Note: the PDK is modified. The flow below ran on ASAP7 with modified .lib files, in which the cells' delays, pin capacitances and power were randomly rescaled. The results are therefore not those of the original ASAP7. The other PDK files (.lef, .gds, wire RC) are unchanged.

**src/rtl/eq2_bist_if.sv**
```systemverilog
// Handshake and comparator-stimulus bundle for the eq2 BIST sequencer.
// The master modport is the requester/comparator side; the slave modport is the sequencer side.
interface eq2_bist_if;
  logic       start_i;
  logic [1:0] dut_a_o;
  logic [1:0] dut_b_o;
  logic       dut_aeqb_i;
  logic       busy_o;
  logic       done_o;
  logic       pass_o;
  logic [4:0] err_cnt_o;
  logic       fail_valid_o;
  logic [3:0] fail_idx_o;
  logic       fail_resp_o;

  modport master (
    output start_i, dut_aeqb_i,
    input  dut_a_o, dut_b_o, busy_o, done_o, pass_o, err_cnt_o,
           fail_valid_o, fail_idx_o, fail_resp_o
  );

  modport slave (
    input  start_i, dut_aeqb_i,
    output dut_a_o, dut_b_o, busy_o, done_o, pass_o, err_cnt_o,
           fail_valid_o, fail_idx_o, fail_resp_o
  );
endinterface

```
**src/rtl/eq2_bist.sv**
```systemverilog
// BIST sequencer: walks all 16 {a,b} vectors through a 2-bit equality comparator and counts mismatches.
// Define EQ2_BIST_CAPTURE_EN to record the first failing vector and its response.
module eq2_bist #(
  parameter int unsigned SETTLE = 2
) (
  input logic       clk,
  input logic       reset_n,
  eq2_bist_if.slave bus
);

  typedef enum logic [1:0] {IDLE, APPLY, SAMPLE, DONE} state_t;

  localparam logic [3:0] SETTLE_LAST = 4'(SETTLE - 1);

  state_t     state_reg, state_next;
  logic [3:0] idx_reg, idx_next;
  logic [3:0] settle_reg, settle_next;
  logic [4:0] err_reg, err_next;
  logic       pass_reg, pass_next;
  logic [1:0] a_reg, a_next;
  logic [1:0] b_reg, b_next;
  logic       mismatch;
  logic       run_next;

  assign mismatch = bus.dut_aeqb_i != (idx_reg[3:2] == idx_reg[1:0]);

  always_ff @(posedge clk or negedge reset_n) begin
    if (!reset_n) begin
      state_reg  <= IDLE;
      idx_reg    <= '0;
      settle_reg <= '0;
      err_reg    <= '0;
      pass_reg   <= 1'b0;
      a_reg      <= '0;
      b_reg      <= '0;
    end else begin
      state_reg  <= state_next;
      idx_reg    <= idx_next;
      settle_reg <= settle_next;
      err_reg    <= err_next;
      pass_reg   <= pass_next;
      a_reg      <= a_next;
      b_reg      <= b_next;
    end
  end

  always_comb begin
    state_next  = state_reg;
    idx_next    = idx_reg;
    settle_next = settle_reg;
    err_next    = err_reg;
    pass_next   = pass_reg;
    case (state_reg)
      IDLE: begin
        if (bus.start_i) begin
          state_next  = APPLY;
          idx_next    = '0;
          settle_next = '0;
          err_next    = '0;
          pass_next   = 1'b0;
        end
      end
      APPLY: begin
        // The vector is held for SETTLE cycles before its one SAMPLE cycle.
        if (settle_reg == SETTLE_LAST) begin
          state_next = SAMPLE;
        end else begin
          settle_next = settle_reg + 4'd1;
        end
      end
      SAMPLE: begin
        if (mismatch) begin
          err_next = err_reg + 5'd1;
        end
        if (idx_reg == 4'd15) begin
          state_next = DONE;
          pass_next  = (err_next == 5'd0);
        end else begin
          state_next  = APPLY;
          idx_next    = idx_reg + 4'd1;
          settle_next = '0;
        end
      end
      DONE: begin
        state_next = IDLE;
      end
      default: begin
        state_next = IDLE;
      end
    endcase

    // Operands follow the next index so they change on the same edge as the vector step.
    run_next = (state_next == APPLY) || (state_next == SAMPLE);
    a_next   = run_next ? idx_next[3:2] : 2'b00;
    b_next   = run_next ? idx_next[1:0] : 2'b00;
  end

  assign bus.dut_a_o   = a_reg;
  assign bus.dut_b_o   = b_reg;
  assign bus.busy_o    = (state_reg == APPLY) || (state_reg == SAMPLE);
  assign bus.done_o    = (state_reg == DONE);
  assign bus.pass_o    = pass_reg;
  assign bus.err_cnt_o = err_reg;

`ifdef EQ2_BIST_CAPTURE_EN
  logic       fail_valid_reg;
  logic [3:0] fail_idx_reg;
  logic       fail_resp_reg;
  logic       clear_fail;
  logic       capture;

  assign clear_fail = (state_reg == IDLE) && bus.start_i;
  assign capture    = (state_reg == SAMPLE) && mismatch && !fail_valid_reg;

  always_ff @(posedge clk or negedge reset_n) begin
    if (!reset_n) begin
      fail_valid_reg <= 1'b0;
      fail_idx_reg   <= '0;
      fail_resp_reg  <= 1'b0;
    end else if (clear_fail) begin
      fail_valid_reg <= 1'b0;
      fail_idx_reg   <= '0;
      fail_resp_reg  <= 1'b0;
    end else if (capture) begin
      fail_valid_reg <= 1'b1;
      fail_idx_reg   <= idx_reg;
      fail_resp_reg  <= bus.dut_aeqb_i;
    end
  end

  assign bus.fail_valid_o = fail_valid_reg;
  assign bus.fail_idx_o   = fail_idx_reg;
  assign bus.fail_resp_o  = fail_resp_reg;
`else
  assign bus.fail_valid_o = 1'b0;
  assign bus.fail_idx_o   = 4'd0;
  assign bus.fail_resp_o  = 1'b0;
`endif

endmodule

```
**src/flat_wrapper.sv**
```systemverilog
// flat-port wrapper written by rule: the top's interface ports become plain ports
module eq2_bist_flat 
#(
  parameter int unsigned SETTLE = 2
)
  (clk, reset_n, bus_start_i, bus_dut_aeqb_i, bus_dut_a_o, bus_dut_b_o, bus_busy_o, bus_done_o, bus_pass_o, bus_err_cnt_o, bus_fail_valid_o, bus_fail_idx_o, bus_fail_resp_o);
  eq2_bist_if bus_i ();
  input logic clk;
  input logic reset_n;
  input wire logic [$bits(bus_i.start_i)-1:0] bus_start_i;
  input wire logic [$bits(bus_i.dut_aeqb_i)-1:0] bus_dut_aeqb_i;
  output wire logic [$bits(bus_i.dut_a_o)-1:0] bus_dut_a_o;
  output wire logic [$bits(bus_i.dut_b_o)-1:0] bus_dut_b_o;
  output wire logic [$bits(bus_i.busy_o)-1:0] bus_busy_o;
  output wire logic [$bits(bus_i.done_o)-1:0] bus_done_o;
  output wire logic [$bits(bus_i.pass_o)-1:0] bus_pass_o;
  output wire logic [$bits(bus_i.err_cnt_o)-1:0] bus_err_cnt_o;
  output wire logic [$bits(bus_i.fail_valid_o)-1:0] bus_fail_valid_o;
  output wire logic [$bits(bus_i.fail_idx_o)-1:0] bus_fail_idx_o;
  output wire logic [$bits(bus_i.fail_resp_o)-1:0] bus_fail_resp_o;
  assign bus_i.start_i = bus_start_i;
  assign bus_i.dut_aeqb_i = bus_dut_aeqb_i;
  assign bus_dut_a_o = bus_i.dut_a_o;
  assign bus_dut_b_o = bus_i.dut_b_o;
  assign bus_busy_o = bus_i.busy_o;
  assign bus_done_o = bus_i.done_o;
  assign bus_pass_o = bus_i.pass_o;
  assign bus_err_cnt_o = bus_i.err_cnt_o;
  assign bus_fail_valid_o = bus_i.fail_valid_o;
  assign bus_fail_idx_o = bus_i.fail_idx_o;
  assign bus_fail_resp_o = bus_i.fail_resp_o;
  eq2_bist #(.SETTLE(SETTLE)) u_core (.clk(clk), .reset_n(reset_n), .bus(bus_i));
endmodule
```
**config.mk**
```make
export PLATFORM = asap7
export DESIGN_NAME = eq2_bist_flat
export DESIGN_NICKNAME = d
export VERILOG_FILES = /design/src/rtl/eq2_bist_if.sv /design/src/rtl/eq2_bist.sv /design/src/flat_wrapper.sv
export SDC_FILE = /design/constraint.sdc
export NUM_CORES = 1
export LEC_CHECK = 0
export BC_NLDM_LIB_FILES = /design/modified/asap7sc7p5t_AO_RVT_FF_nldm_211120.lib /design/modified/asap7sc7p5t_INVBUF_RVT_FF_nldm_220122.lib /design/modified/asap7sc7p5t_OA_RVT_FF_nldm_211120.lib /design/modified/asap7sc7p5t_SIMPLE_RVT_FF_nldm_211120.lib /design/modified/asap7sc7p5t_SEQ_RVT_FF_nldm_220123.lib
export BUFFER_PORTS_ARGS = -buffer_cell BUFx2_ASAP7_75t_R
export CAP_MARGIN = 20
export CORE_ASPECT_RATIO = 1.2
export CORE_MARGIN = 1.2
export CORE_UTILIZATION = 55
export CORNER = BC
export DETAILED_ROUTE_END_ITERATION = 16
export MAX_ROUTING_LAYER = M5
export PLACE_DENSITY = 0.79
export SYNTH_ARGS = -nofsm -noshare
export SYNTH_HDL_FRONTEND = slang
export SYNTH_SLANG_ARGS = --single-unit
```
**constraint.sdc**
```tcl
# times in ps, capacitances in fF
create_clock -name clk -period 365 [get_ports clk]
set_clock_uncertainty 10 [all_clocks]
set_input_delay 36.5 -clock clk [delete_from_list [all_inputs] [get_ports clk]]
set_output_delay 36.5 -clock clk [all_outputs]
set_load 5 [all_outputs]
```
**asap7_excerpts/config.mk**
```make
# Some lines of asap7/config.mk
# The design's config.mk overrides what is set with ?=.
export DONT_USE_CELLS          = *x1p*_ASAP7* *xp*_ASAP7*
export DONT_USE_CELLS          += SDF* ICG*
export PLACE_DENSITY ?= 0.60
export MIN_ROUTING_LAYER       ?= M2
export MIN_CLK_ROUTING_LAYER   ?= M4
export MAX_ROUTING_LAYER       ?= M7
```
**asap7_excerpts/tech.lef**
```lef
# Some lines of asap7/lef/asap7_tech_1x_201209.lef
LAYER M1
  TYPE ROUTING ;
  DIRECTION VERTICAL ;
  PITCH 0.036 ;
  WIDTH 0.018 ;
END M1
LAYER M2
  TYPE ROUTING ;
  DIRECTION HORIZONTAL ;
  WIDTH 0.018 ;
  PITCH 0.045 0.036 ;
END M2
LAYER M3
  TYPE ROUTING ;
  DIRECTION VERTICAL ;
  PITCH 0.036 ;
  WIDTH 0.018 ;
END M3
LAYER M4
  TYPE ROUTING ;
  DIRECTION HORIZONTAL ;
  PITCH 0.048 ;
  WIDTH 0.024 ;
END M4
LAYER M5
  TYPE ROUTING ;
  DIRECTION VERTICAL ;
  PITCH 0.048 ;
  WIDTH 0.024 ;
END M5
LAYER M6
  TYPE ROUTING ;
  DIRECTION HORIZONTAL ;
  PITCH 0.064 ;
  WIDTH 0.032 ;
END M6
LAYER M7
  TYPE ROUTING ;
  DIRECTION VERTICAL ;
  PITCH 0.064 ;
  WIDTH 0.032 ;
  TYPE ROUTING ;
  DIRECTION VERTICAL ;
END M7
# Some lines of asap7/lef/asap7sc7p5t_28_R_1x_220121a.lef
SITE asap7sc7p5t
  CLASS CORE ;
  SIZE 0.054 BY 0.270 ;
END asap7sc7p5t
```
**asap7_excerpts/setRC.tcl**
```tcl
# Some lines of asap7/setRC.tcl
# kohm/um and fF/um, for estimates until the routed wires are extracted.
set_layer_rc -layer M2 -resistance 4.62311E-02 -capacitance 1.84542E-01
set_layer_rc -layer M3 -resistance 3.63251E-02 -capacitance 1.53955E-01
set_layer_rc -layer M4 -resistance 2.03083E-02 -capacitance 1.89434E-01
set_layer_rc -layer M5 -resistance 1.93005E-02 -capacitance 1.71593E-01
set_layer_rc -layer M6 -resistance 1.18619E-02 -capacitance 1.76146E-01
set_layer_rc -layer M7 -resistance 1.25311E-02 -capacitance 1.47030E-01
set_wire_rc -signal -resistance 3.23151E-02 -capacitance 1.73323E-01
set_wire_rc -clock -resistance 5.13971E-02 -capacitance 1.44549E-01
```
**asap7_excerpts/modified/cells.lib**
```liberty
/* Modified .lib (not the original ASAP7 values) */
/* Excerpt of the modified library that the flow read. It holds, for a selection of cell families,
   the type with the most total area after synthesis (run 1). It also covers part of the worst setup
   path after synthesis (run 1). Delay tables are given for some arcs of that path, cut to the rows
   and columns near its slews and loads. Of an arc's conditions, only those that set its delay on
   the path are kept. Further tables are examples, with their first few index points only. Units and
   nominal conditions, the same in each file, are given once. Other cells, attributes and tables are
   omitted. */
/* /design/modified/asap7sc7p5t_AO_RVT_FF_nldm_211120.lib (modified) */
library (asap7sc7p5t_AO_RVT_FF_nldm_211120) {
  delay_model : table_lookup;
  capacitive_load_unit (1,ff);
  leakage_power_unit : "1pW";
  time_unit : "1ps";
  voltage_unit : "1V";
  nom_voltage : 0.77;
  lu_table_template (delay_template_7x7_x1) {
    variable_1 : input_net_transition;
    variable_2 : total_output_net_capacitance;
  }
  cell (AOI21x1_ASAP7_75t_R) {
    area : 0.11664;
    leakage_power () {
      value : 82.4085;
    }
    pin (Y) {
      direction : output;
      function : "(!A1 * !B) + (!A2 * !B)";
      timing () {
        related_pin : "A1";
        timing_sense : negative_unate;
        timing_type : combinational;
        cell_rise (delay_template_7x7_x1) {
          index_1 ("5, 10, 20");
          index_2 ("0.36, 0.72");
          values ( \
            "10.3846, 12.1876", \
            "12.0205, 14.025", \
            "14.2588, 16.5668" \
          );
        }
      }
    }
    pin (A1) {
      direction : input;
      capacitance : 1.31418;
      rise_capacitance : 1.29668;
      fall_capacitance : 1.31418;
    }
    pin (A2) {
      direction : input;
      capacitance : 1.15516;
      rise_capacitance : 1.15417;
      fall_capacitance : 1.15516;
    }
    pin (B) {
      direction : input;
      capacitance : 1.31612;
      rise_capacitance : 1.31612;
      fall_capacitance : 1.31348;
    }
  }
}
/* /design/modified/asap7sc7p5t_INVBUF_RVT_FF_nldm_220122.lib (modified) */
library (asap7sc7p5t_INVBUF_RVT_FF_nldm_211120) {
  lu_table_template (delay_template_7x7_x1) {
    variable_1 : input_net_transition;
    variable_2 : total_output_net_capacitance;
  }
  power_lut_template (power_template_7x7_x1) {
    variable_1 : input_transition_time;
    variable_2 : total_output_net_capacitance;
  }
  cell (BUFx2_ASAP7_75t_R) {
    area : 0.0729;
    leakage_power () {
      value : 95.6765;
    }
    pin (Y) {
      direction : output;
      function : "A";
      internal_power () {
        related_pin : "A";
        rise_power (power_template_7x7_x1) {
          index_1 ("5, 10, 20");
          index_2 ("1.44, 2.88, 5.76");
          values ( \
            "0.281634, 0.294486, 0.308127", \
            "0.273204, 0.284395, 0.297381", \
            "0.266046, 0.273865, 0.280821" \
          );
        }
      }
    }
    pin (A) {
      direction : input;
      capacitance : 0.55396;
      rise_capacitance : 0.55396;
      fall_capacitance : 0.553638;
    }
  }
  cell (BUFx6f_ASAP7_75t_R) {
    area : 0.1458;
    pin (Y) {
      direction : output;
      function : "A";
      timing () {
        related_pin : "A";
        timing_sense : positive_unate;
        timing_type : combinational;
        cell_fall (delay_template_7x7_x1) {
          index_1 ("20, 40");
          index_2 ("5.76, 11.52");
          values ( \
            "20.074, 23.0825", \
            "25.0749, 28.2229" \
          );
        }
      }
    }
    pin (A) {
      direction : input;
      capacitance : 1.27983;
      rise_capacitance : 1.27983;
      fall_capacitance : 1.27644;
    }
  }
  cell (INVx1_ASAP7_75t_R) {
    area : 0.04374;
    leakage_power () {
      value : 20.5482;
    }
    pin (Y) {
      direction : output;
      function : "!A";
      timing () {
        related_pin : "A";
        timing_sense : negative_unate;
        timing_type : combinational;
        cell_rise (delay_template_7x7_x1) {
          index_1 ("5, 10");
          index_2 ("0.72, 1.44");
          values ( \
            "5.09658, 7.03448", \
            "6.54694, 8.68469" \
          );
        }
      }
      internal_power () {
        related_pin : "A";
        rise_power (power_template_7x7_x1) {
          index_1 ("5, 10, 20");
          index_2 ("0.72, 1.44, 2.88");
          values ( \
            "0.16392, 0.168822, 0.172845", \
            "0.157827, 0.160777, 0.163763", \
            "0.159955, 0.161108, 0.16207" \
          );
        }
      }
    }
    pin (A) {
      direction : input;
      capacitance : 0.690553;
      rise_capacitance : 0.690515;
      fall_capacitance : 0.690553;
    }
  }
}
/* /design/modified/asap7sc7p5t_OA_RVT_FF_nldm_211120.lib (modified) */
library (asap7sc7p5t_OA_RVT_FF_nldm_211120) {
  lu_table_template (delay_template_7x7_x1) {
    variable_1 : input_net_transition;
    variable_2 : total_output_net_capacitance;
  }
  cell (OA211x2_ASAP7_75t_R) {
    area : 0.11664;
    pin (Y) {
      direction : output;
      function : "(A1 * B * C) + (A2 * B * C)";
      timing () {
        related_pin : "C";
        timing_sense : positive_unate;
        timing_type : combinational;
        when : "(A1 * A2 * B)";
        cell_fall (delay_template_7x7_x1) {
          index_1 ("10, 20");
          index_2 ("1.44, 2.88");
          values ( \
            "38.4186, 42.3283", \
            "42.8147, 46.731" \
          );
        }
      }
    }
    pin (A1) {
      direction : input;
      capacitance : 0.627753;
      rise_capacitance : 0.622501;
      fall_capacitance : 0.627753;
    }
    pin (A2) {
      direction : input;
      capacitance : 0.661686;
      rise_capacitance : 0.661278;
      fall_capacitance : 0.661686;
    }
    pin (B) {
      direction : input;
      capacitance : 0.50694;
      rise_capacitance : 0.50694;
      fall_capacitance : 0.499138;
    }
    pin (C) {
      direction : input;
      capacitance : 0.518823;
      rise_capacitance : 0.518823;
      fall_capacitance : 0.509405;
    }
  }
  cell (OA21x2_ASAP7_75t_R) {
    area : 0.10206;
    leakage_power () {
      value : 82.8751;
    }
    pin (Y) {
      direction : output;
      function : "(A1 * B) + (A2 * B)";
    }
    pin (A1) {
      direction : input;
      capacitance : 0.717294;
      rise_capacitance : 0.707739;
      fall_capacitance : 0.717294;
    }
    pin (A2) {
      direction : input;
      capacitance : 0.752248;
      rise_capacitance : 0.752248;
      fall_capacitance : 0.752168;
    }
    pin (B) {
      direction : input;
      capacitance : 0.738132;
      rise_capacitance : 0.738132;
      fall_capacitance : 0.729932;
    }
  }
}
/* /design/modified/asap7sc7p5t_SIMPLE_RVT_FF_nldm_211120.lib (modified) */
library (asap7sc7p5t_SIMPLE_RVT_FF_nldm_250407) {
  lu_table_template (delay_template_7x7) {
    variable_1 : input_net_transition;
    variable_2 : total_output_net_capacitance;
  }
  cell (AND2x2_ASAP7_75t_R) {
    area : 0.08748;
    cell_leakage_power : 53.0059;
    leakage_power () {
      value : 53.0059;
    }
    pin (Y) {
      direction : output;
      function : "(A * B)";
      timing () {
        related_pin : "A";
        timing_sense : positive_unate;
        timing_type : combinational;
        cell_rise (delay_template_7x7) {
          index_1 ("5, 10");
          index_2 ("1.44, 2.88, 5.76");
          values ( \
            "17.4452, 20.4323, 25.5851", \
            "18.6096, 21.5939, 26.7399" \
          );
        }
      }
    }
    pin (A) {
      direction : input;
      capacitance : 0.701253;
      rise_capacitance : 0.701253;
      fall_capacitance : 0.687253;
    }
    pin (B) {
      direction : input;
      capacitance : 0.715494;
      rise_capacitance : 0.714412;
      fall_capacitance : 0.715494;
    }
  }
  cell (NAND2x1_ASAP7_75t_R) {
    area : 0.08748;
    cell_leakage_power : 62.7996;
    leakage_power () {
      value : 62.7996;
    }
    pin (Y) {
      direction : output;
      function : "(!A) + (!B)";
      timing () {
        related_pin : "A";
        timing_sense : negative_unate;
        timing_type : combinational;
        cell_rise (delay_template_7x7) {
          index_1 ("5, 10, 20");
          index_2 ("0.72, 1.44");
          values ( \
            "9.77122, 12.2941", \
            "11.8364, 14.3743", \
            "15.4908, 18.5105" \
          );
        }
      }
    }
    pin (A) {
      direction : input;
      capacitance : 1.40267;
      rise_capacitance : 1.40267;
      fall_capacitance : 1.3589;
    }
    pin (B) {
      direction : input;
      capacitance : 1.40471;
      rise_capacitance : 1.40262;
      fall_capacitance : 1.40471;
    }
  }
  cell (NOR2x1_ASAP7_75t_R) {
    area : 0.08748;
    cell_leakage_power : 36.2396;
    leakage_power () {
      value : 36.2396;
    }
    pin (Y) {
      direction : output;
      function : "(!A * !B)";
      timing () {
        related_pin : "B";
        timing_sense : negative_unate;
        timing_type : combinational;
        cell_rise (delay_template_7x7) {
          index_1 ("10, 20");
          index_2 ("0.72, 1.44");
          values ( \
            "8.45336, 10.8446", \
            "10.4866, 13.6879" \
          );
        }
      }
    }
    pin (A) {
      direction : input;
      capacitance : 1.28554;
      rise_capacitance : 1.24225;
      fall_capacitance : 1.28554;
    }
    pin (B) {
      direction : input;
      capacitance : 1.30294;
      rise_capacitance : 1.30294;
      fall_capacitance : 1.30063;
    }
  }
  cell (OR3x1_ASAP7_75t_R) {
    area : 0.08748;
    cell_leakage_power : 63.3418;
    leakage_power () {
      value : 63.3418;
    }
    pin (Y) {
      direction : output;
      function : "(A) + (B) + (C)";
    }
    pin (A) {
      direction : input;
      capacitance : 0.719065;
      rise_capacitance : 0.719065;
      fall_capacitance : 0.717714;
    }
    pin (B) {
      direction : input;
      capacitance : 0.674506;
      rise_capacitance : 0.661606;
      fall_capacitance : 0.674506;
    }
    pin (C) {
      direction : input;
      capacitance : 0.710895;
      rise_capacitance : 0.696479;
      fall_capacitance : 0.710895;
    }
  }
  cell (OR3x2_ASAP7_75t_R) {
    area : 0.10206;
    pin (Y) {
      direction : output;
      function : "(A) + (B) + (C)";
      timing () {
        related_pin : "B";
        timing_sense : positive_unate;
        timing_type : combinational;
        cell_fall (delay_template_7x7) {
          index_1 ("5, 10, 20");
          index_2 ("2.88, 5.76");
          values ( \
            "41.5814, 48.892", \
            "43.2221, 50.5408", \
            "46.6893, 54.0122" \
          );
        }
      }
    }
    pin (A) {
      direction : input;
      capacitance : 0.720028;
      rise_capacitance : 0.720028;
      fall_capacitance : 0.71889;
    }
    pin (B) {
      direction : input;
      capacitance : 0.674447;
      rise_capacitance : 0.661421;
      fall_capacitance : 0.674447;
    }
    pin (C) {
      direction : input;
      capacitance : 0.707749;
      rise_capacitance : 0.693405;
      fall_capacitance : 0.707749;
    }
  }
  cell (OR4x2_ASAP7_75t_R) {
    area : 0.11664;
    pin (Y) {
      direction : output;
      function : "(A) + (B) + (C) + (D)";
      timing () {
        related_pin : "D";
        timing_sense : positive_unate;
        timing_type : combinational;
        cell_fall (delay_template_7x7) {
          index_1 ("20, 40");
          index_2 ("2.88, 5.76, 11.52, 23.04");
          values ( \
            "57.5889, 65.7169, 79.0364, 102.036", \
            "61.6702, 69.8061, 83.1468, 106.141" \
          );
        }
      }
    }
    pin (A) {
      direction : input;
      capacitance : 0.722648;
      rise_capacitance : 0.722648;
      fall_capacitance : 0.721386;
    }
    pin (B) {
      direction : input;
      capacitance : 0.675367;
      rise_capacitance : 0.6625;
      fall_capacitance : 0.675367;
    }
    pin (C) {
      direction : input;
      capacitance : 0.672851;
      rise_capacitance : 0.659436;
      fall_capacitance : 0.672851;
    }
    pin (D) {
      direction : input;
      capacitance : 0.692687;
      rise_capacitance : 0.677614;
      fall_capacitance : 0.692687;
    }
  }
  cell (TIEHIx1_ASAP7_75t_R) {
    area : 0.04374;
    cell_leakage_power : 0.622689;
    leakage_power () {
      value : 0.622689;
    }
    pin (H) {
      direction : output;
      function : "1";
    }
  }
  cell (XNOR2x2_ASAP7_75t_R) {
    area : 0.16038;
    cell_leakage_power : 131.21;
    leakage_power () {
      value : 131.21;
    }
    pin (Y) {
      direction : output;
      function : "(A * B) + (!A * !B)";
      timing () {
        related_pin : "A";
        timing_sense : non_unate;
        timing_type : combinational;
        cell_rise (delay_template_7x7) {
          index_1 ("5, 10");
          index_2 ("1.44, 2.88, 5.76");
          values ( \
            "22.3941, 24.8429, 29.2394", \
            "23.642, 26.0966, 30.4886" \
          );
        }
      }
    }
    pin (A) {
      direction : input;
      capacitance : 0.941549;
      rise_capacitance : 0.935972;
      fall_capacitance : 0.941549;
    }
    pin (B) {
      direction : input;
      capacitance : 0.882476;
      rise_capacitance : 0.882476;
      fall_capacitance : 0.798849;
    }
  }
}
/* /design/modified/asap7sc7p5t_SEQ_RVT_FF_nldm_220123.lib (modified) */
library (asap7sc7p5t_SEQ_RVT_FF_nldm_220123) {
  lu_table_template (delay_template_7x7) {
    variable_1 : input_net_transition;
    variable_2 : total_output_net_capacitance;
  }
  power_lut_template (passive_power_template_7x1) {
    variable_1 : input_transition_time;
  }
  cell (DFFASRHQNx1_ASAP7_75t_R) {
    area : 0.37908;
    leakage_power () {
      value : 122.029;
    }
    pin (QN) {
      direction : output;
      function : "IQN";
      timing () {
        related_pin : "CLK";
        timing_sense : non_unate;
        timing_type : rising_edge;
        cell_fall (delay_template_7x7) {
          index_1 ("5, 10");
          index_2 ("0.72, 1.44, 2.88");
          values ( \
            "47.4791, 52.5729, 60.7836", \
            "49.471, 54.5713, 62.7829" \
          );
        }
      }
    }
    pin (CLK) {
      direction : input;
      capacitance : 0.664161;
      rise_capacitance : 0.664161;
      fall_capacitance : 0.663905;
      internal_power () {
        when : "(!D * !RESETN * !SETN * !QN)";
        rise_power (passive_power_template_7x1) {
          index_1 ("5, 10, 20");
          values ( \
            "0.2676, 0.263728, 0.259978" \
          );
        }
      }
    }
    pin (D) {
      direction : input;
      capacitance : 0.822926;
      rise_capacitance : 0.822926;
      fall_capacitance : 0.819075;
    }
    pin (RESETN) {
      direction : input;
      capacitance : 1.05984;
      rise_capacitance : 1.05984;
      fall_capacitance : 1.0564;
    }
    pin (SETN) {
      direction : input;
      capacitance : 1.53709;
      rise_capacitance : 1.53399;
      fall_capacitance : 1.53709;
    }
    ff (IQN,IQNN) {
      clear : "!SETN";
      clocked_on : "CLK";
      next_state : "!D";
      preset : "!RESETN";
    }
  }
}
```
The following results are with the modified .lib, not the original.
**Yosys cells after proc, flatten, opt, wreduce, memory -nomap -nowiden**

Cells that the tools add are included.

- Bits in registers: 20
- Input port bits: 4
- Output and inout bits: 18
- Word-level logic and storage cells: 52

- $add $sub $neg: 3
- Eq/ne operators: 13
- Mux-type cells: 20
- Reduce and logical (&&, ||, !) cells: 9

Operator list:

| operator | count |
|---|---|
| 2-to-1 mux 4 bit | 5 |
| 2-to-1 mux 5 bit | 3 |
| one-hot mux 4 bit (3 select lines) | 1 |
| 2-to-1 mux 2 bit | 5 |
| one-hot mux 5 bit (2 select lines) | 1 |
| adder 4 x 1 -> 4 bit (second input constant) | 2 |
| one-hot mux 2 bit (4 select lines) | 1 |
| one-hot mux 4 bit (2 select lines) | 1 |
| equality test 2 bit (second input constant) | 3 |
| inequality test 2 bit (second input constant) | 3 |
| adder 5 x 1 -> 5 bit (second input constant) | 1 |
| zero test 5 bit | 1 |
| equality test 2 x 1 -> 1 bit (second input constant) | 2 |
| equality test 4 x 1 -> 1 bit (second input constant) | 1 |
| equality test 4 bit (second input constant) | 1 |
| AND reduction 4 bit | 1 |
| AND reduction 3 bit | 1 |
| nonzero test 3 bit | 1 |
| equality test 2 bit | 1 |
| zero test 2 bit | 1 |
| logical OR 1 bit | 2 |
| 2-to-1 mux 1 bit | 2 |
| inequality test 2 x 1 -> 1 bit (second input constant) | 1 |
| one-hot mux 1 bit (2 select lines) | 1 |
| other kinds (3) | 3 |

**Depth between registers and ports, before layout**

Gate-level depths: netlist (run 1).

- Word-level depth: 7
- Mapped depth: 7
- Depth with buffers taken out: 5

**Worst setup path before layout (run 1)**

OpenSTA, ideal clock, no wires.

- Path type: register to register
- Start: register u_core.idx_reg[0]
- End: register u_core.b_reg[1], in the netlist u_core.bus.dut_b_o[1]
- Library setup time: 19.8 ps
- Arrival: 266.8 ps
- Data required time: 335.2 ps
- Path slack: 68.4 ps
- Cell stages (with the launch flop): 7
- Path buffers: 2
- Clock period less this slack: 296.6 ps
- Cell sequence: DFFASRHQNx1 BUFx6f OR3x2 OR4x2 BUFx6f OA211x2 NOR2x1

- Word-level cells in the longest chain between the ends: 6
- Elaborated cells between the ends (all ways): 10
- Those cells by class: add/sub: 1; eq/ne: 3; mux: 5; reduce/logical: 1

RTL lines:

| element | line | source |
|---|---|---|
| start: declaration | eq2_bist.sv:16 | `logic [3:0] idx_reg, idx_next;` |
| start signal: assignment | eq2_bist.sv:38 | `idx_reg <= idx_next;` |
| equality test 4 bit | eq2_bist.sv:75 | `if (idx_reg == 4'd15) begin` |
| 2-to-1 mux 2 bit | eq2_bist.sv:75 |  |
| one-hot mux 2 bit (4 select lines) | eq2_bist.sv:53 | `case (state_reg)` |
| equality test 2 x 1 -> 1 bit / equality test 2 bit (equally long branches) | eq2_bist.sv:93 | `run_next = (state_next == APPLY) \|\| (state_next == SAMPLE);` |
| logical OR 1 bit | eq2_bist.sv:93 |  |
| 2-to-1 mux 2 bit (*) | eq2_bist.sv:95 | `b_next = run_next ? idx_next[1:0] : 2'b00;` |
| via u_core.b_next[1] | eq2_bist.sv:21 | `logic [1:0] b_reg, b_next;` |
| end signal: assignment | eq2_bist.sv:43 | `b_reg <= b_next;` |
| end: declaration | eq2_bist.sv:21 |  |

Mark *: on every way through the listed nets, which the timed path passes. The rest lies on a longest branch.
A chain may end at the register's enable or synchronous reset.

**Final worst setup path (run 1)**

- Start: register u_core.idx_reg[1]
- End: register u_core.settle_reg[2]

- Word-level cells in the longest chain between the ends: 3

RTL lines:

| element | line | source |
|---|---|---|
| equality test 4 bit | eq2_bist.sv:75 |  |
| inequality test 2 bit (no source line) | n/a |  |
| AND reduction 4 bit (no source line) | n/a |  |
| end signal: assignment | eq2_bist.sv:39 | `settle_reg <= settle_next;` |
| end: declaration | eq2_bist.sv:17 | `logic [3:0] settle_reg, settle_next;` |

Every way passes these cells.

**Use of the excerpt's cells after synthesis (run 1)**

Instances and area:

| cell type | count | area of all instances (µm²) |
|---|---|---|
| DFFASRHQNx1 | 20 | 7.582 |
| INVx1 | 21 | 0.919 |
| BUFx2 | 12 | 0.875 |
| AND2x2 | 8 | 0.700 |
| AOI21x1 | 6 | 0.700 |
| OR3x1 | 8 | 0.700 |
| NAND2x1 | 6 | 0.525 |
| NOR2x1 | 6 | 0.525 |
| OA21x2 | 5 | 0.510 |
| XNOR2x2 | 3 | 0.481 |
| OA211x2 | 3 | 0.350 |
| BUFx6f | 2 | 0.292 |
| OR4x2 | 1 | 0.117 |
| OR3x2 | 1 | 0.102 |
| TIEHIx1 | 1 | 0.044 |
| types not in the excerpt (14) | 33 | 3.630 |
| all cells | 136 | 18.050 |

**Slew, load and delay along the worst setup path after synthesis (run 1)**

OpenSTA, ideal clock, no wires.

- Path type: register to register
- Clock arrival at the launching flip-flop: 0.0 ps

Arc by arc:

| cell type | timing arc | edge in and out | slew at the input (ps) | fanout | load (fF) | arc delay (ps) | output arrival (ps) |
|---|---|---|---|---|---|---|---|
| DFFASRHQNx1 | CLK -> QN | rise -> fall | 0.0 | 1 | 1.28 | 49.4 | 49.4 |
| BUFx6f | A -> Y | fall -> fall | 23.4 | 7 | 6.16 | 21.1 | 70.5 |
| OR3x2 | B -> Y | fall -> fall | 10.1 | 4 | 4.63 | 47.7 | 118.3 |
| OR4x2 | D -> Y | fall -> fall | 28.9 | 7 | 6.12 | 68.4 | 186.7 |
| BUFx6f | A -> Y | fall -> fall | 37.6 | 10 | 11.30 | 27.5 | 214.1 |
| OA211x2 | C -> Y | fall -> fall | 15.5 | 2 | 1.99 | 42.3 | 256.5 |
| NOR2x1 | B -> Y | fall -> rise | 17.0 | 1 | 0.82 | 10.3 | 266.8 |

- Arrival: 266.8 ps
- Data required time: 335.2 ps
- Path slack: 68.4 ps

The following results are with the modified .lib, not the original.
==> results of run 1 <==
[cells in the final DEF (no fill, tap or decap), drive strengths merged, types with 4 or more instances in the layout]
cell type	Yosys	final
NOR2	6	6
AND4	4	4
OA21	5	5
AOI21	6	6
TIELO	1	6
TIEHI	1	20
BUF	14	25
OR4	6	6
NAND2	6	6
OR3	9	9
INV	21	22
AND3	6	6
AND2	8	8
DFFASRHQN	20	20
AO21	5	5
[power by group through the flow]
stage               Sequential [uW]  Clock, uW  Combinational, uW
finish                         95.3       46.1                252
global route                   97.2       49.1                262
CTS                            95.2       47.0                252
detailed placement             96.8          0                251
global placement               96.3          0                248
floorplan                      86.5          0                234
[critical path: stages (launching register included)]
cell	delay [ps]
DFFASRHQNx1	74
OR3x2	57
OR4x2	75
BUFx3	35
AND3x1	20
AO21x1	25
AND2x2	21
[repair_timing]
| action | CTS | global route |
|---|---|---|
| hold buffers | 3 | 0 |
| hold endpoints to repair | 20 | 0 |
| resized for setup | 0 | 0 |
[metrics by stage]
step / worst slack (ps) / cells / area [sq um]
after floorplan: 68.4 / 160 / 19.1
after detailed placement: 50.5 / 209 / 20.7
after CTS: 44.5 / 216 / 21.2
final: 43.1 / 216 / 21.2
after global placement: 54.0 / 209 / 20.7
after global routing: 34.9 / 216 / 21.2
[metal layers]
| metal | up-vias | part of all wire | GRT usage |
|---|---|---|---|
| M1 | 494 | - | - |
| M2 | 711 | 0.31 | 0.122 |
| M3 | 73 | 0.57 | 0.140 |
| M4 | 20 | 0.065 | 0.0131 |
| M5 | 0 | 0.040 | 0.0211 |
| M6 | 0 | 0 | - |
| M7 | - | 0 | - |
[final cells by class]
cell class / count / share of cell area
tap: 44 / 0.0606
timing repair buffer: 22 / 0.0786
inverter: 21 / 0.0434
clock buffer: 3 / 0.0103
clock inverter: 1 / 0.00276
tie: 26 / 0.0538
sequential: 20 / 0.358
multi-input combinational: 79 / 0.392
[logic make-up (layout without fill, tap and decap cells)]
logic type             Yosys count  in the layout  synth area share
buffers and inverters           35             47             0.116
XOR/XNOR                         4              4            0.0355
other                            2             26           0.00485
AO/OA/AOI/OAI                   27             27             0.174
AND/OR/NAND/NOR                 48             48             0.250
flip-flops                      20             20             0.420
[worst min-delay path by stage]
stage                               to  slack, ps  cells past startpoint
3_3_place_gp   u_core.bus.err_cnt_o[3]         37                      1
2_1_floorplan    u_core.bus.dut_a_o[0]          5                      0
5_1_grt              u_core.idx_reg[2]          5                      3
4_1_cts              u_core.idx_reg[2]          6                      3
3_5_place_dp   u_core.bus.err_cnt_o[2]         37                      1
6_report       u_core.bus.err_cnt_o[0]          5                      3
==> impl_metrics.yaml, run 1 <==
status:
  run_status: "finished clean"
global_route:
  grt.overflow.total: 0
  grt_max_degree: 15
  gr-usage-all-layers: 0.0801
  global_route_wire_length_before_repair_microns: 540
  via_count_of_the_first_global_routing_pass: 1245
final_layout:
  utilization: 0.687
  drive_gt1_frac: 0.285
  nNetsFinal: 177
  num_antenna_cells: 0
  syn_to_final_growth_pct: 17.2
  largest_register_ff_count: 5
  multi_input_area_sq_um: 8.30
  regArea_sq_um: 7.58
  fill_cells: 169
drt:
  detail_route.wl_per_cell_microns: 1.49
  ant_nets: 0
  route.final.wire_length_microns: 321
  route.m3.wl_microns: 183
  m2Wirelength_microns: 101
  detail_route.iter0.violations: 59
  drt-pass1-iter-count: 3
  route.m4.wl_microns: 21
  drc: 0
  number_of_vias_after_detailed_routing: 1298
  vias_per_cell: 6.01
power_and_ir_drop:
  leakagePower_uw: 0.00787
  internal_power_uw: 195
  ir_worst_vdd_uv: 10400
  netSwitchingFraction: 0.505
  clockPowerShare: 0.117
  power.share.sequential: 0.242
  pwr_cell_area_mw_per_mm2: 18600
  comb_power_share: 0.641
  switching_power_total_uw: 199
  totalPowerFinal_uw: 394
timing:
  timing.hold.ws_ps: 5.15
  worstMarginPinSlew_ps: 95.2
  setup-tns-final_ps: 0
  fmaxAchievable_mhz: 3110
  timing.final.setup_violations: 0
  rsz0062_at_grt: "no"
  layout_worst_path_cycle_share: 0.882
  finalHoldViolations: 0
  maxSlewHeadroom: 0.702
  drv_slew: 0
  post-route-min-period_ps: 322
floorplan:
  core_region_area_sq_um: 30.8
  die_w_microns: 7.63
  initial_core_util: 0.586
  io-pin-count: 22
  chipHeight_microns: 8.68
  die_area_sq_um: 66.2
  placementRows: 22
setup_path:
  arrival_ps: 351
  crit_required_ps: 394
  timing.rr.end: "u_core.settle_reg[2]"
  worstSetupStartpoint: "u_core.idx_reg[1]"
  rr_worst_depth: 6
  worst_setup_path_endpoint: "u_core.settle_reg[2]"
  timing.critical_path.from_type: "register"
  endpoint_kind: "register"
  worstReg2RegStart: "u_core.idx_reg[1]"
  critPathMaxFanout: 9
  setup.worst_path.class: "reg2reg"
  r2r_setup_slack_ps: 43
clock_tree:
  tritoncts: "built"
  htreeDepth: 1
  clk_root_buffer_cell: "BUFx2"
  ctsLongestPathBuffers: 2
  clock_sink_count: 20
  num_cts_buffers: 3
  post_cts_setup_repair_buffer_count: 0
  path_clk_slew_ps: 34
  clk-insertion-delay-late_ps: 40
placed_design:
  finalWeightedCongestion: 0.549
  io_buffer_count: 15
  estimated_wirelength_of_the_detail_placed_design_microns: 253
yosys:
  synth_top_area_frac: 0.420
  post_synth_most_frequent_cells: "INVx1 (21), DFFASRHQNx1 (20), BUFx2 (12)"
  netlist_top_cells_area: "DFFASRHQNx1 (42%), INVx1 (5.1%), BUFx2 (4.8%)"
  synth_area_leader_cell: "DFFASRHQNx1"
  mapped_avg_cell_area_sq_um: 0.133
  yosysSeqAreaShare: 0.420
  synth_ff_type: "DFFASRHQNx1"
  netlist-cell-type-count: 29
  async_reset_ff_frac: 1.00
  synth_seq_cells: 20
  post_synth_inst_count: 136
  syn_area_sq_um: 18.1
  yosysWarningCount: 1
  yosysMostFrequentCell: "INVx1"
hold_path:
  hold_class: "in2async"
flow_run:
  maxCapViolations: 0
Power figures use the tool's default switching activity.
==> run 2: changes to the inputs <==
- CORE_UTILIZATION: 55 -> 31
- PLACE_DENSITY: 0.79 -> default
The following results are with the modified .lib, not the original.
==> run 2 against run 1 <==
Routed wire length fell by 0.93%. Non-clock buffer count did not move. Sequential cell count stayed put. Largest power group unchanged. Highest routed layer unchanged.
==> impl_metrics.yaml, run 2 (synthesis gave the netlist of run 1 again) <==
global_route:
  via_count_of_the_first_global_routing_pass: 1180
  global_route_wire_length_before_repair_microns: 525
  gr-usage-all-layers: 0.0531
  grt.overflow.total: 0
  grt_max_degree: 13
drt:
  detail_route.wl_per_cell_microns: 1.37
  detail_route.iter0.violations: 51
  drc: 0
  drt-pass1-iter-count: 3
  route.final.wire_length_microns: 318
  vias_per_cell: 5.34
  number_of_vias_after_detailed_routing: 1239
  ant_nets: 0
power_and_ir_drop:
  clockPowerShare: 0.118
  leakagePower_uw: 0.00787
  netSwitchingFraction: 0.504
  internal_power_uw: 195
  power.share.sequential: 0.243
  comb_power_share: 0.639
  ir_worst_vdd_uv: 2840
  pwr_cell_area_mw_per_mm2: 18200
  switching_power_total_uw: 198
floorplan:
  die_area_sq_um: 101
  initial_core_util: 0.322
  io-pin-count: 22
  chipHeight_microns: 10.8
  die_w_microns: 9.37
  core_region_area_sq_um: 56.0
  placementRows: 30
timing:
  fmaxAchievable_mhz: 3060
  worstMarginPinSlew_ps: 97.2
  finalHoldViolations: 0
  layout_worst_path_cycle_share: 0.895
  timing.final.setup_violations: 0
  timing.hold.ws_ps: 3.03
  maxSlewHeadroom: 0.696
  drv_slew: 0
  setup-tns-final_ps: 0
  worst_slack_ps: 38.4
  post-route-min-period_ps: 327
  rsz0062_at_grt: "no"
setup_path:
  crit_required_ps: 379
  timing.critical_path.from_type: "register"
  arrival_ps: 340
  critPathMaxFanout: 11
  r2r_setup_slack_ps: 38
  rr_worst_depth: 5
  worstReg2RegStart: "u_core.idx_reg[1]"
  setup.worst_path.class: "reg2reg"
  timing.rr.end: "u_core.settle_reg[0]"
  endpoint_kind: "register"
final_layout:
  regArea_sq_um: 7.58
  multi_input_area_sq_um: 8.30
  final_design_area_no_fill_sq_um: 21.6
  num_antenna_cells: 0
  layout.cells.non_filler: 232
  nNetsFinal: 177
  syn_to_final_growth_pct: 19.8
  largest_register_ff_count: 5
  most-common-layout-cells: "INVx1 (21), BUFx2 (21), DFFASRHQNx1 (20), TIEHIx1 (20)"
  fill_cells: 298
  drive_gt1_frac: 0.285
clock_tree:
  htreeDepth: 1
  path_clk_slew_ps: 34
  clock_sink_count: 20
  clk_root_buffer_cell: "BUFx2"
  tritoncts: "built"
  post_cts_setup_repair_buffer_count: 0
  clk-insertion-delay-late_ps: 41
  post_cts_hold_buffer_count: 3
  num_cts_buffers: 3
  post_cts.resized_instances: 0
  ctsLongestPathBuffers: 2
placed_design:
  finalWeightedCongestion: 0.473
  estimated_wirelength_of_the_detail_placed_design_microns: 250
  io_buffer_count: 15
  placement.cell_area_sq_um: 21.1
  dpl.cell_count: 225
  pre_cts_ws_ps: 44.4
hold_path:
  hold_class: "in2async"
status:
  run_status: "finished clean"
flow_run:
  maxCapViolations: 0
==> run 2: final cells by class <==
cell class / count / share of cell area
Multi-Input combinational cell: 79 / 0.384
Clock inverter: 1 / 0.00270
Timing Repair Buffer: 22 / 0.0769
Tie cell: 26 / 0.0526
Tap cell: 60 / 0.0809
Clock buffer: 3 / 0.0101
Sequential cell: 20 / 0.351
Inverter: 21 / 0.0425
==> run 2: per-layer routing <==
metal	part of all wire	GRT usage	wire [microns]	vias to the layer above
M4	0.057	0.0101	18	18
M1	-	-	-	494
M7	0	-	0	-
M2	0.36	0.0799	114	679
M3	0.53	0.0898	170	48
M5	0.047	0.0172	15	0
M6	0	-	0	0
==> run 2: critical path, stage by stage, from the launching register on <==
cell         delay [ps]
DFFASRHQNx1          75
OR3x2                57
OR4x2                82
BUFx3                34
AOI21x1              17
AO21x1               30
==> run 2: stage by stage <==
stage / util / power [uW]
after floorplan: - / 321
after global placement: 0.377 / 348
after detailed placement: 0.377 / 348
after CTS: 0.386 / 395
after global routing: 0.386 / 409
final: 0.386 / 393
==> run 2: how the worst max path moves through the flow <==
stage / startpoint / end / cells past startpoint
finish: u_core.idx_reg[1] / u_core.settle_reg[0] / 5
global route: u_core.idx_reg[1] / u_core.settle_reg[0] / 5
detailed placement: u_core.idx_reg[1] / u_core.settle_reg[2] / 6
CTS: u_core.idx_reg[1] / u_core.bus.pass_o / 4
floorplan: u_core.idx_reg[0] / u_core.bus.dut_b_o[1] / 6
global placement: u_core.idx_reg[1] / u_core.settle_reg[2] / 6
==> run 2: power groups by stage <==
stage	combinational (uW)	sequential [uW]	clock, uW
final	251	95.4	46.4
after floorplan	234	86.5	0
after CTS	252	95.5	47.6
after global routing	262	97.3	50.0
after detailed placement	251	97.2	0
after global placement	251	97.3	0
==> run 3: changes to the inputs <==
- ABC_AREA: default -> 1
The following results are with the modified .lib, not the original.
==> run 3 against run 2 <==
Fmax grew 13%. Register-to-register slack better by 36 ps. Global-route usage shrank 0.36 points. First-iteration DRC count down 84%. Sequential cell count unchanged. Cell area grew 4.3%. Via count down 5.8%. Non-clock buffer count fell by 4. Total power grew 23%. Sequential power increased by 16%. Worst setup slack gained 36 ps. Count of clock-buffer cells in the layout did not move. Critical path type unchanged. Largest cell class unchanged.
==> impl_metrics.yaml, run 3 <==
yosys:
  netlist_top_cells_area: "DFFASRHQNx1 (41%), XOR2x2 (9.5%), NOR2x1 (9.4%)"
  post_synth_most_frequent_cells: "INVx1 (25), DFFASRHQNx1 (20), NOR2x1 (20)"
  post_synth_inst_count: 139
  async_reset_ff_frac: 1.00
  netlist-cell-type-count: 27
  synth_area_leader_cell: "DFFASRHQNx1"
  yosysWarningCount: 1
  syn_area_sq_um: 18.7
  synth_top_area_frac: 0.406
  synth_seq_cells: 20
  yosysSeqAreaShare: 0.406
  mapped_avg_cell_area_sq_um: 0.134
  yosysMostFrequentCell: "INVx1"
  synth_ff_type: "DFFASRHQNx1"
power_and_ir_drop:
  ir_worst_vdd_uv: 3040
  pwr_cell_area_mw_per_mm2: 21400
  leakagePower_uw: 0.00844
final_layout:
  final_design_area_no_fill_sq_um: 22.6
  fill_cells: 313
  most-common-layout-cells: "INVx1 (25), BUFx2 (21), NOR2x1 (20), DFFASRHQNx1 (20), TIEHIx1 (20)"
  num_antenna_cells: 0
  drive_gt1_frac: 0.303
  largest_register_ff_count: 5
  multi_input_area_sq_um: 9.17
  regArea_sq_um: 7.58
  mostFrequentLayoutCell: "INVx1"
  syn_to_final_growth_pct: 20.9
  nNetsFinal: 184
drt:
  route.final.wire_length_microns: 304
  number_of_vias_after_detailed_routing: 1167
  m2Wirelength_microns: 121
  route.m3.wl_microns: 158
  detail_route.wl_per_cell_microns: 1.28
  detail_route.iter0.violations: 8
  drt-pass1-iter-count: 2
  vias_per_cell: 4.90
  route.m4.wl_microns: 12
  drc: 0
  ant_nets: 0
setup_path:
  timing.critical_path.from_type: "register"
  worst_path_dominant_cell_family: "simple AND/OR/NAND/NOR gates"
  setup.worst_path.class: "reg2reg"
  total_buffers_and_inverters_traversed_by_the_critical_path: 2
  timing.rr.end: "u_core.bus.dut_b_o[1]"
  cpMaxStageDelayCell: "DFFASRHQNx1"
  endpoint_kind: "register"
  rr_worst_depth: 7
  critPathMaxFanout: 9
  crit_required_ps: 379
  path_depth: 7
  r2r_setup_slack_ps: 75
  worstSetupStartpoint: "u_core.state_reg[1]"
  crit_path_max_incr_delay_ps: 87
  arrival_ps: 305
  ordered_cell_list_for_the_critical_path: "NOR2x2 -> INVx6 -> AND2x2 -> INVx1 -> OR2x2 -> OA21x2 -> NOR2x1"
  worstReg2RegStart: "u_core.state_reg[1]"
  worst_setup_path_endpoint: "u_core.bus.dut_b_o[1]"
clock_tree:
  clock_sink_count: 20
  clk-insertion-delay-late_ps: 40
  ctsLongestPathBuffers: 2
  num_cts_buffers: 3
  post_cts_setup_repair_buffer_count: 0
  clk_root_buffer_cell: "BUFx2"
  tritoncts: "built"
  path_clk_slew_ps: 32
  post_cts.resized_instances: 0
  htreeDepth: 1
timing:
  maxSlewHeadroom: 0.723
  post-route-min-period_ps: 290
  setup-tns-final_ps: 0
  timing.final.setup_violations: 0
  drv_slew: 0
  rsz0062_at_grt: "no"
  finalHoldViolations: 0
  layout_worst_path_cycle_share: 0.795
  worstMarginPinSlew_ps: 88.5
  fmaxAchievable_mhz: 3450
floorplan:
  die_area_sq_um: 103
  io-pin-count: 22
  placementRows: 30
  die_w_microns: 9.48
  initial_core_util: 0.328
  core_region_area_sq_um: 56.9
  chipHeight_microns: 10.9
flow_run:
  maxCapViolations: 0
global_route:
  grt.m4_usage: 0.00440
  grt_max_degree: 21
  global_route_wire_length_before_repair_microns: 510
  grt.overflow.total: 0
  globalRoutem2Util: 0.0814
  gr-usage-all-layers: 0.0495
  globalRoutem3Util: 0.0799
  layer_with_the_highest_usage_after_global_routing: "M2"
  via_count_of_the_first_global_routing_pass: 1203
status:
  run_status: "finished clean"
hold_path:
  hold_class: "in2async"
placed_design:
  finalWeightedCongestion: 0.533
  placement.cell_area_sq_um: 22.1
  io_buffer_count: 15
  estimated_wirelength_of_the_detail_placed_design_microns: 239
## run 3: where the power goes
| group | internal (uW) | total [uW] | switching [uW] |
|---|---|---|---|
| clock | 14.1 | 43.9 | 29.8 |
| combinational | 141 | 329 | 188 |
| sequential | 76.0 | 111 | 35.2 |
## run 3: layout make-up
type,instances,area share
inverters,28,0.0614
clock buffers,3,0.00970
tie cells,26,0.0504
repair buffers,18,0.0582
well taps,60,0.0776
multi-input cells,83,0.407
flip-flops and latches,20,0.336
## run 3: cell families (layout without fill, tap and decap cells)
family | Yosys count | in the layout | synth area share
and+or+nand+nor | 50 | 50 | 0.261
buffers and inverters | 34 | 49 | 0.0977
AOI/OAI and AO/OA | 22 | 22 | 0.136
DFF | 20 | 20 | 0.406
xor gates and xnor gates | 11 | 11 | 0.0945
other | 2 | 26 | 0.00469
## run 3: how the worst min path moves through the flow
stage | start | to | slack (ps) | cells past startpoint
after floorplan | reset_n | u_core.bus.dut_a_o[0] | 5 | 0
after global placement | reset_n | u_core.bus.err_cnt_o[0] | 38 | 1
after detailed placement | reset_n | u_core.bus.err_cnt_o[0] | 38 | 1
after CTS | reset_n | u_core.bus.err_cnt_o[3] | 0.08 | 2
after global routing | reset_n | u_core.bus.err_cnt_o[3] | 13 | 3
final | reset_n | u_core.bus.err_cnt_o[0] | 12 | 3
## run 3: tightest hold or removal path, delay by kind of cell
family | cells | cell delay (ps)
buffers and inverters | 3 | 66
## run 3: metal layers
metal  vias to the layer above  part of all wire
M7                           -                 0
M6                           0                 0
M5                           0             0.039
M4                          13             0.039
M3                          46              0.52
M2                         638              0.40
M1                         470                 -
## run 3: per-stage QoR
stage / total power (uW) / utilization / hold slack [ps] / worst slack (ps) / cells
final: 484 / 0.397 / 11.8 / 74.8 / 238
after global routing: 503 / 0.397 / 12.6 / 64.5 / 238
after CTS: 487 / 0.395 / 0.0771 / 75.0 / 237
after detailed placement: 443 / 0.389 / 38.3 / 81.1 / 232
after global placement: 442 / 0.389 / 38.0 / 81.8 / 232
after floorplan: 405 / - / 4.53 / 98.4 / 163
## run 3: what timing repair did
item                       4_1_cts  5_1_grt
hold endpoints to repair        20        5
setup endpoints to repair        0        0
hold buffers                     2        1
